`src/rtl/pc_fetch_pkg.sv`:
```
// Shared definitions for the fetch stage: state encoding, default widths and the branch-target table.
// Optional feature macro used by pc_fetch: RELATIVE_BRANCH_EN (table entries become signed offsets).
package pc_fetch_pkg;

    localparam int unsigned FETCH_PC_W      = 10;
    localparam int unsigned FETCH_LUT_IDX_W = 4;
    localparam int unsigned FETCH_CNT_W     = 16;
    localparam int unsigned LUT_DEPTH       = 2 ** FETCH_LUT_IDX_W;
    localparam int unsigned LUT_ENTRY_W     = FETCH_PC_W;

    typedef enum logic [1:0] {
        IDLE   = 2'd0,
        RUN    = 2'd1,
        HALTED = 2'd2
    } fetch_state_t;

    typedef logic [LUT_ENTRY_W-1:0] lut_entry_t;

    // Entry 4 reads as 1020 absolute or -4 as a relative offset
    localparam lut_entry_t BRANCH_LUT [LUT_DEPTH] = '{
        10'd0,   10'd4,   10'd12,  10'd40,
        10'h3FC, 10'd0,   10'd0,   10'd0,
        10'd0,   10'd0,   10'd0,   10'd0,
        10'd0,   10'd0,   10'd0,   10'd0
    };

endpackage

```
`src/rtl/pc_fetch_if.sv`:
```
// Control/status bundle between the program driver and the fetch stage.
interface pc_fetch_if #(
    parameter int unsigned PC_W      = 10,
    parameter int unsigned LUT_IDX_W = 4,
    parameter int unsigned CNT_W     = 16
) ();

    logic                 start;
    logic                 jumpFlag;
    logic [LUT_IDX_W-1:0] jumpIdx;
    logic                 haltReq;
    logic [PC_W-1:0]      pc;
    logic                 running;
    logic                 done;
    logic [CNT_W-1:0]     cycleCount;

    modport master (
        output start, jumpFlag, jumpIdx, haltReq,
        input  pc, running, done, cycleCount
    );

    modport slave (
        input  start, jumpFlag, jumpIdx, haltReq,
        output pc, running, done, cycleCount
    );

endinterface

```
`src/rtl/pc_fetch_branch_lut.sv`:
```
// Combinational branch-table lookup: index in, raw table entry out.
module pc_fetch_branch_lut
    import pc_fetch_pkg::*;
#(
    parameter int unsigned IDX_W = FETCH_LUT_IDX_W
) (
    input  logic [IDX_W-1:0] i_idx,
    output lut_entry_t       o_entry
);

    always_comb begin
        o_entry = '0;
        for (int unsigned i = 0; i < LUT_DEPTH; i++) begin
            if (i_idx == IDX_W'(i)) begin
                o_entry = BRANCH_LUT[i];
            end
        end
    end

endmodule

```
`src/rtl/pc_fetch.sv`:
```
// Program counter and fetch sequencing: IDLE/RUN/HALTED control, branch-table jumps, run-cycle counter.
// Build option RELATIVE_BRANCH_EN: table entries are signed offsets added to the current pc.
module pc_fetch
    import pc_fetch_pkg::*;
#(
    parameter int unsigned PC_W       = FETCH_PC_W,
    parameter int unsigned LUT_IDX_W  = FETCH_LUT_IDX_W,
    parameter int unsigned START_ADDR = 0,
    parameter int unsigned CNT_W      = FETCH_CNT_W
) (
    input  logic        clk,
    input  logic        reset,
    pc_fetch_if.slave   bus
);

    localparam logic [CNT_W-1:0] CNT_MAX  = {CNT_W{1'b1}};
    localparam logic [PC_W-1:0]  PC_START = PC_W'(START_ADDR);

    fetch_state_t     r_state;
    logic [PC_W-1:0]  r_pc;
    logic             r_running;
    logic             r_done;
    logic [CNT_W-1:0] r_cnt;

    lut_entry_t       w_entry;
    logic [PC_W-1:0]  w_target;
    logic [PC_W-1:0]  w_pc_inc;

    pc_fetch_branch_lut #(
        .IDX_W (LUT_IDX_W)
    ) u_branch_lut (
        .i_idx   (bus.jumpIdx),
        .o_entry (w_entry)
    );

`ifdef RELATIVE_BRANCH_EN
    // Sign-extend the offset so negative entries wrap downward through zero
    assign w_target = r_pc + PC_W'(signed'(w_entry));
`else
    assign w_target = PC_W'(w_entry);
`endif

    assign w_pc_inc = r_pc + PC_W'(1);

    always_ff @(posedge clk) begin
        if (reset) begin
            r_state   <= IDLE;
            r_pc      <= PC_START;
            r_running <= 1'b0;
            r_done    <= 1'b0;
            r_cnt     <= '0;
        end else begin
            case (r_state)
                IDLE: begin
                    r_pc <= PC_START;
                    if (bus.start) begin
                        r_state   <= RUN;
                        r_running <= 1'b1;
                        r_cnt     <= '0;
                    end
                end
                RUN: begin
                    // The halting cycle still counts as a run cycle
                    if (r_cnt != CNT_MAX) begin
                        r_cnt <= r_cnt + CNT_W'(1);
                    end
                    if (bus.haltReq) begin
                        r_state   <= HALTED;
                        r_running <= 1'b0;
                        r_done    <= 1'b1;
                    end else if (bus.jumpFlag) begin
                        r_pc <= w_target;
                    end else begin
                        r_pc <= w_pc_inc;
                    end
                end
                HALTED: begin
                    if (bus.start) begin
                        r_state   <= RUN;
                        r_pc      <= PC_START;
                        r_cnt     <= '0;
                        r_running <= 1'b1;
                        r_done    <= 1'b0;
                    end
                end
                default: begin
                    r_state   <= IDLE;
                    r_pc      <= PC_START;
                    r_running <= 1'b0;
                    r_done    <= 1'b0;
                    r_cnt     <= '0;
                end
            endcase
        end
    end

    assign bus.pc         = r_pc;
    assign bus.running    = r_running;
    assign bus.done       = r_done;
    assign bus.cycleCount = r_cnt;

endmodule

```
`src/flat_wrapper.sv`:
```
// flat-port wrapper written by rule: the top's interface ports become plain ports
module pc_fetch_flat import pc_fetch_pkg::*;
#(
    parameter int unsigned PC_W       = FETCH_PC_W,
    parameter int unsigned LUT_IDX_W  = FETCH_LUT_IDX_W,
    parameter int unsigned START_ADDR = 0,
    parameter int unsigned CNT_W      = FETCH_CNT_W
)
  (clk, reset, bus_start, bus_jumpFlag, bus_jumpIdx, bus_haltReq, bus_pc, bus_running, bus_done, bus_cycleCount);
  pc_fetch_if #(.PC_W(PC_W), .LUT_IDX_W(LUT_IDX_W), .CNT_W(CNT_W)) bus_i ();
  input  logic clk;
  input  logic reset;
  input wire logic [$bits(bus_i.start)-1:0] bus_start;
  input wire logic [$bits(bus_i.jumpFlag)-1:0] bus_jumpFlag;
  input wire logic [$bits(bus_i.jumpIdx)-1:0] bus_jumpIdx;
  input wire logic [$bits(bus_i.haltReq)-1:0] bus_haltReq;
  output wire logic [$bits(bus_i.pc)-1:0] bus_pc;
  output wire logic [$bits(bus_i.running)-1:0] bus_running;
  output wire logic [$bits(bus_i.done)-1:0] bus_done;
  output wire logic [$bits(bus_i.cycleCount)-1:0] bus_cycleCount;
  assign bus_i.start = bus_start;
  assign bus_i.jumpFlag = bus_jumpFlag;
  assign bus_i.jumpIdx = bus_jumpIdx;
  assign bus_i.haltReq = bus_haltReq;
  assign bus_pc = bus_i.pc;
  assign bus_running = bus_i.running;
  assign bus_done = bus_i.done;
  assign bus_cycleCount = bus_i.cycleCount;
  pc_fetch #(.PC_W(PC_W), .LUT_IDX_W(LUT_IDX_W), .START_ADDR(START_ADDR), .CNT_W(CNT_W)) u_core (.clk(clk), .reset(reset), .bus(bus_i));
endmodule
```
`config.mk`:
```
export PLATFORM = ihp-sg13g2
export DESIGN_NAME = pc_fetch_flat
export DESIGN_NICKNAME = d
export VERILOG_FILES = /design/src/rtl/pc_fetch_pkg.sv /design/src/rtl/pc_fetch_if.sv /design/src/rtl/pc_fetch_branch_lut.sv /design/src/rtl/pc_fetch.sv /design/src/flat_wrapper.sv
export SDC_FILE = /design/constraint.sdc
export NUM_CORES = 1
export LEC_CHECK = 0
export BUFFER_PORTS_ARGS = -buffer_cell sg13g2_buf_4
export CAP_MARGIN = 15
export CORE_MARGIN = 30
export CORE_UTILIZATION = 40
export DETAILED_ROUTE_END_ITERATION = 8
export GPL_TIMING_DRIVEN = 0
export PLACE_DENSITY = 0.66
export SETUP_SLACK_MARGIN = 0.1
export SYNTH_ARGS = -nofsm -noshare
export SYNTH_HDL_FRONTEND = slang
export SYNTH_SLANG_ARGS = --single-unit
```
`constraint.sdc`:
```
create_clock -name clk -period 1.6 [get_ports clk]
set_input_delay 0.24 -clock clk [delete_from_list [all_inputs] [get_ports clk]]
set_output_delay 0.24 -clock clk [all_outputs]
set_load 0.02 [all_outputs]
```
Word level (Yosys, flattened, before mapping)
Index checks and enable logic that the tools add are counted.
{"block": "totals", "register_bits": 30}
{"block": "classes", "addsub": 2, "n_eq_ne": 23, "n_mux": 31, "bitwise_logic": 1, "reduce_logical": 6}
{"operator": "10-bit two-way mux", "count": 17}
{"operator": "4-bit == test, second input constant", "count": 8}
{"operator": "16-bit two-way mux", "count": 2}
{"operator": "16-bit case mux with 2 select lines", "count": 1}
{"operator": "10-bit case mux with 2 select lines", "count": 1}
{"operator": "16-bit by 1-bit adder with 16-bit output, second input constant", "count": 1}
{"operator": "4-bit by 3-bit == test with 1-bit output, second input constant", "count": 4}
{"operator": "16-bit inequality test, second input constant", "count": 1}
{"operator": "10-bit by 1-bit adder with 10-bit output, second input constant", "count": 1}
{"operator": "4-bit by 2-bit == test with 1-bit output, second input constant", "count": 2}
{"operator": "2-bit inequality test, second input constant", "count": 3}
{"operator": "2-bit AND reduction", "count": 3}
{"operator": "4-bit by 1-bit == test with 1-bit output, second input constant", "count": 1}
{"operator": "1-bit two-way mux", "count": 4}
{"operator": "2-bit two-way mux", "count": 2}
{"operator": "2-bit by 1-bit inequality test with 1-bit output, second input constant", "count": 2}
{"operator": "2-bit case mux with 2 select lines", "count": 1}
{"operator": "3-bit two-way mux", "count": 1}
{"operator": "1-bit case mux with 3 select lines", "count": 1}
{"operator": "3-bit AND reduction", "count": 1}
{"operator": "2-bit by 1-bit == test with 1-bit output, second input constant", "count": 1}
{"operator": "2-bit == test, second input constant", "count": 1}
{"operator": "2-bit zero test", "count": 1}
{"operator": "1-bit case mux with 2 select lines", "count": 1}
{"operator": "2 further kinds", "count": 2}

Depth between registers and ports, before layout
{"block": "depth", "depth_word": 19, "mapped_depth": 7, "depth_no_buf": 5}

Modules after synthesis
From an unflattened synthesis, not the netlist that was laid out.
{"block": "unflattened", "cells_unflattened": 233, "area_unflattened_um2": 3334.5}
{"module": "pc_fetch", "n_inst": 1, "cells_per_inst": 214, "area_per_inst_um2": 3165.8}
{"module": "pc_fetch_branch_lut", "n_inst": 1, "cells_per_inst": 19, "area_per_inst_um2": 168.7}

Worst setup path before layout
OpenSTA, ideal clock, no wires.
{"block": "synth_timing", "kind": "register to register", "startpoint": "reg u_core.r_cnt[7] (netlist: u_core.bus.cycleCount[7])", "endpoint": "reg u_core.r_cnt[14] (netlist: u_core.bus.cycleCount[14])", "setup_time_ns": 0.117, "arrival_ns": 1.065, "required_ns": 1.483, "setup_slack_ns": 0.418, "stages_incl_launch_ff": 6, "path_cell_list": "dfrbpq_1 > nand4_1 > nor4_2 > and3_2 > mux2_1 > and2_1"}
{"block": "synth_via", "elab_chain_len": 3, "word_cells_on_any_way": 6, "cone_classes": "add/sub (1); eq/ne (2); mux (2); reduce/logical (1)"}
{"item": "start: declaration", "line": "pc_fetch.sv:23", "text": "logic [CNT_W-1:0] r_cnt;"}
{"item": "start signal: assignment", "line": "pc_fetch.sv:65", "text": "r_cnt <= r_cnt + CNT_W'(1);"}
{"item": "16-bit by 1-bit adder with 16-bit output or 16-bit inequality test (tied branches)", "line": "pc_fetch.sv:65, pc_fetch.sv:64"}
{"item": "16-bit two-way mux or 2-bit by 1-bit inequality test with 1-bit output (tied branches)"}
{"item": "16-bit case mux with 2 select lines or 2-bit AND reduction (tied branches)"}
Parallel ways exist; a longest one is shown, timed or not. The select of a mux whose other input is x is not followed.
A chain may end at the register's enable or synchronous reset.

Worst setup path after layout
{"block": "layout_timing", "startpoint": "reg u_core.r_state[0]", "endpoint": "reg u_core.r_pc[6] (netlist: u_core.bus.pc[6])"}
{"block": "layout_via", "elab_chain_len": 3, "word_cells_on_any_way": 6, "cone_classes": "eq/ne (4); mux (1); reduce/logical (1)"}
{"item": "start: declaration", "line": "pc_fetch.sv:19", "text": "fetch_state_t r_state;"}
{"item": "start signal: assignment", "line": "pc_fetch.sv:47", "text": "r_state <= IDLE;"}
{"item": "start signal: assignment", "line": "pc_fetch.sv:57", "text": "r_state <= RUN;"}
{"item": "start signal: assignment", "line": "pc_fetch.sv:68", "text": "r_state <= HALTED;"}
{"item": "2-bit by 1-bit == test with 1-bit output or 2-bit == test (tied branches)", "line": "pc_fetch.sv:53", "text": "case (r_state)"}
{"item": "2-bit inequality test (no source line)"}
{"item": "2-bit AND reduction (no source line)"}
{"item": "end signal: assignment", "line": "pc_fetch.sv:72", "text": "r_pc <= w_target;"}
{"item": "end signal: assignment", "line": "pc_fetch.sv:74", "text": "r_pc <= w_pc_inc;"}
{"item": "end: declaration", "line": "pc_fetch.sv:20", "text": "logic [PC_W-1:0] r_pc;"}
Parallel ways exist; a longest one is shown, timed or not.

==> metrics.csv <==
metric;value;unit
outcome;complete, no violations;
DR iter-0 viols;100;
first-pass GRT wire length;10.6;mm
Syn Inst Count;214;
f_max;725;MHz
cts bufs inserted;9;
setup TNS;0;ns
Logic pwr share;8.6;%
Clk pin slew, worst setup/hold paths;0.04;ns
n_taps;0;
number of placed instances, taps included;285;
global route overflow;0;
Critical Path Fanout Max;8;
Metal3 WL post-DR;3.09;mm
period utilization;86.2;%
ANT cells;0;
crit path max-delay cell type;dfrbpq_2;
total track usage;4.39;%
worst setup margin;0.221;ns
worst stage delay on the critical path;0.22;ns
vias in the first global route;1675;
Hold Vio Cnt, Final;0;
Most used DFF post-synth;dfrbpq_1;
MaxCap Viol Count;0;
WHS Path Cells;2;
syn_area_per_cell;14.7;um^2
H-tree Lvls;3;
DR vias;1696;
internal power;1.26;mW
core footprint;0.00768;mm^2
max-fanout violation count;0;
Root Buffer Master;buf_4;
largest net degree at the start of global routing;9;
ANT nets after route;0;
DRC viols;0;
Clk Latency, worst-skew pair;0.22;ns
Worst slew margin;86.7;%
RSZ-0062 raised after global routing;no;
fin cells;301;
Post-Place Setup Slack;0.120;ns
Worst Hold Path EP;u_core.r_state[1];
Critical Path Start Type;flip-flop;
Leak Pwr;241;nW
GP Congestion;0.481;
routed wire length;6.87;mm
HP Class;input pin to flip-flop;
FP Rows;23;
post-synthesis simple-gate area fraction;29.1;%
wire length on Metal4;116;um
Die Height;149;um
Metal2 wire length;3.67;mm
Crit path top cell by count;buf_2;
R2R Path Start;u_core.r_state[0];
die area;0.0221;mm^2
Die X;149;um
CP cell instances;nor2b_1 -> buf_2 -> buf_2 -> nand2b_1 -> buf_2 -> buf_1 -> nor4_1 -> o21ai_1 -> a21oi_1;
Crit. End Element;flip-flop;
CTS tree;done;
post-synthesis cell area;0.00315;mm^2
r2r worst-path depth;9;
Port Buffers;36;
number of placed I/O pins;37;
register area share after synthesis;45.2;%
Worst Max-Slew Pin Slew;0.332;ns
Critical Path RT;1.69;ns
vias per cell;5.63;
CP Buf/Inv Count;4;
hpwl dp;5.45;mm
#FFs+latches synth;29;
area leader, netlist;dfrbpq_1;
post-synthesis mux area share;0.577;%
Initial Util;41.0;%
R2R setup slack;0.22;ns
delay-heaviest family, CP;buffers and inverters;
Worst Min Path Start;reset;
clk sinks;29;
NumNets Final;309;
CP Data Arrival Time;1.47;ns
DR pass1 iterations;4;
Compound-Gate Fraction of Synth Area;20.1;%
XOR/XNOR Fraction of Synth Area;0.923;%
Crit Path Category;flip-flop to flip-flop;
WL/cell;22.8;um
share of layout cells above drive strength 1;19.3;%
largest family of logic cells by synthesized area;simple AND/OR/NAND/NOR gates;
VDD IR max;3.02;mV
Power Dens Cells;370;mW/mm^2
final setup vio count;0;
Sw Pwr;0.264;mW
min Tclk post-route;1.38;ns
post-synth cell types;30;
Sequential Power Share;65.7;%
Switching Share;17.4;%
Slew Limit Fails;0;
r2r endpoint;u_core.bus.pc[6];
clock group share of total power;25.7;%
Layout area overhead;30.4;%
ranking of synthesized cells by area;dfrbpq_1 45%, a21oi_1 7.5%, o21ai_1 7.2%, nor2_1 5.5%, nand2b_1 3.7%;
initial antenna violation count;0;
skew final;0.00403;ns
post-synth top area share;45.2;%
Max Root-Sink Buffers;2;
Power Total;1.52;mW
warnings from Yosys;1;
post-layout util;53.4;%
[synth_stat cells (5+ instances only)]
cell type	number
buf_1	5
and2_1	6
dfrbpq_1	29
a22oi_1	7
nor2b_1	6
a21oi_1	26
nor2_1	24
o21ai_1	25
a21o_1	5
nand3_1	6
nor3_1	11
nand2_1	14
nand2b_1	13
inv_1	5
[power groups by stage]
| stage | Clock (mW) | Combinational [mW] | Sequential [mW] |
|---|---|---|---|
| 2_1_floorplan | 0 | 0.0744 | 1.01 |
| 3_3_place_gp | 0 | 0.124 | 1.01 |
| 3_5_place_dp | 0 | 0.129 | 1.01 |
| 4_1_cts | 0.406 | 0.130 | 0.998 |
| 5_1_grt | 0.434 | 0.145 | 0.999 |
| 6_report | 0.390 | 0.131 | 0.999 |
[cell families after synthesis]
logic type | after synthesis
other | 1
XOR/XNOR | 2
AO/OA/AOI/OAI | 65
buffers and inverters | 15
multiplexers | 1
AND/OR/NAND/NOR | 101
flip-flops | 29
[worst register-to-register path: stages (launching register included)]
cell      delay (ns)
dfrbpq_2        0.22
nor2b_1         0.13
buf_2           0.10
buf_2           0.13
nand2b_1        0.08
buf_2           0.09
buf_1           0.14
nor4_1          0.19
o21ai_1         0.09
a21oi_1         0.08
[repair_timing]
action                     4_1_cts  5_1_grt
resized for setup                0        3
setup endpoints to repair        0       15
setup buffers                    0        4
hold buffers                     0        0
[placed cells by master, fill, tap and decap left out, types with 2 or more instances in the layout]
master / count
a21o_1: 5
a21oi_1: 26
a22oi_1: 7
and2_1: 6
buf_1: 14
buf_2: 6
buf_4: 45
dfrbpq_1: 28
inv_1: 8
nand2_1: 14
nand2b_1: 13
nand3_1: 6
nand3b_1: 4
nand4_1: 4
nor2_1: 24
nor2b_1: 6
nor3_1: 11
nor4_1: 4
nor4_2: 2
o21ai_1: 25
or2_1: 4
tiehi: 29
[state kept, by name, summed over array words and instances (netlist names)]
name and cells:
u_core.r_state 2, u_core.bus.cycleCount 16, u_core.bus.pc 10, u_core.bus.done 1
[final cells by class]
type | count | area [um^2]
fillers | 463 | 3570
inverters | 5 | 27.2
clock buffers | 9 | 131
plain buffers | 10 | 96.2
flip-flops and latches | 29 | 1420
tie cells | 29 | 210
multi-input cells | 169 | 1590
clock inverters | 3 | 16.3
repair buffers | 47 | 606
[worst max-delay path by stage]
| stage | start | endpoint | slack, ns | depth (start not counted) |
|---|---|---|---|---|
| 2_1_floorplan | u_core.bus.cycleCount[7] | u_core.bus.cycleCount[14] | 0.42 | 5 |
| 3_5_place_dp | u_core.r_state[0] | u_core.bus.pc[6] | 0.12 | 9 |
| 5_1_grt | u_core.r_state[0] | u_core.bus.pc[6] | 0.1 | 9 |
| 6_report | u_core.r_state[0] | u_core.bus.pc[6] | 0.22 | 9 |
| 3_3_place_gp | bus_start | u_core.bus.pc[4] | 0.35 | 7 |
| 4_1_cts | u_core.r_state[0] | u_core.bus.pc[6] | 0.11 | 9 |
[through the flow]
stage	area (um^2)	hold WS, ns
6_report	4100	0.168
5_1_grt	4100	0.150
4_1_cts	4070	0.160
3_5_place_dp	3920	0.309
3_3_place_gp	3870	0.300
2_1_floorplan	3350	0.306
[per-layer routing]
metal,vias to the layer above,share of wire (%),track usage [%]
Metal4,0,1.7,0
Metal5,-,0,0
Metal1,926,-,-
Metal2,740,53,11.0
Metal3,30,45,6.99
No activity file was read; power rests on OpenSTA's default activity.
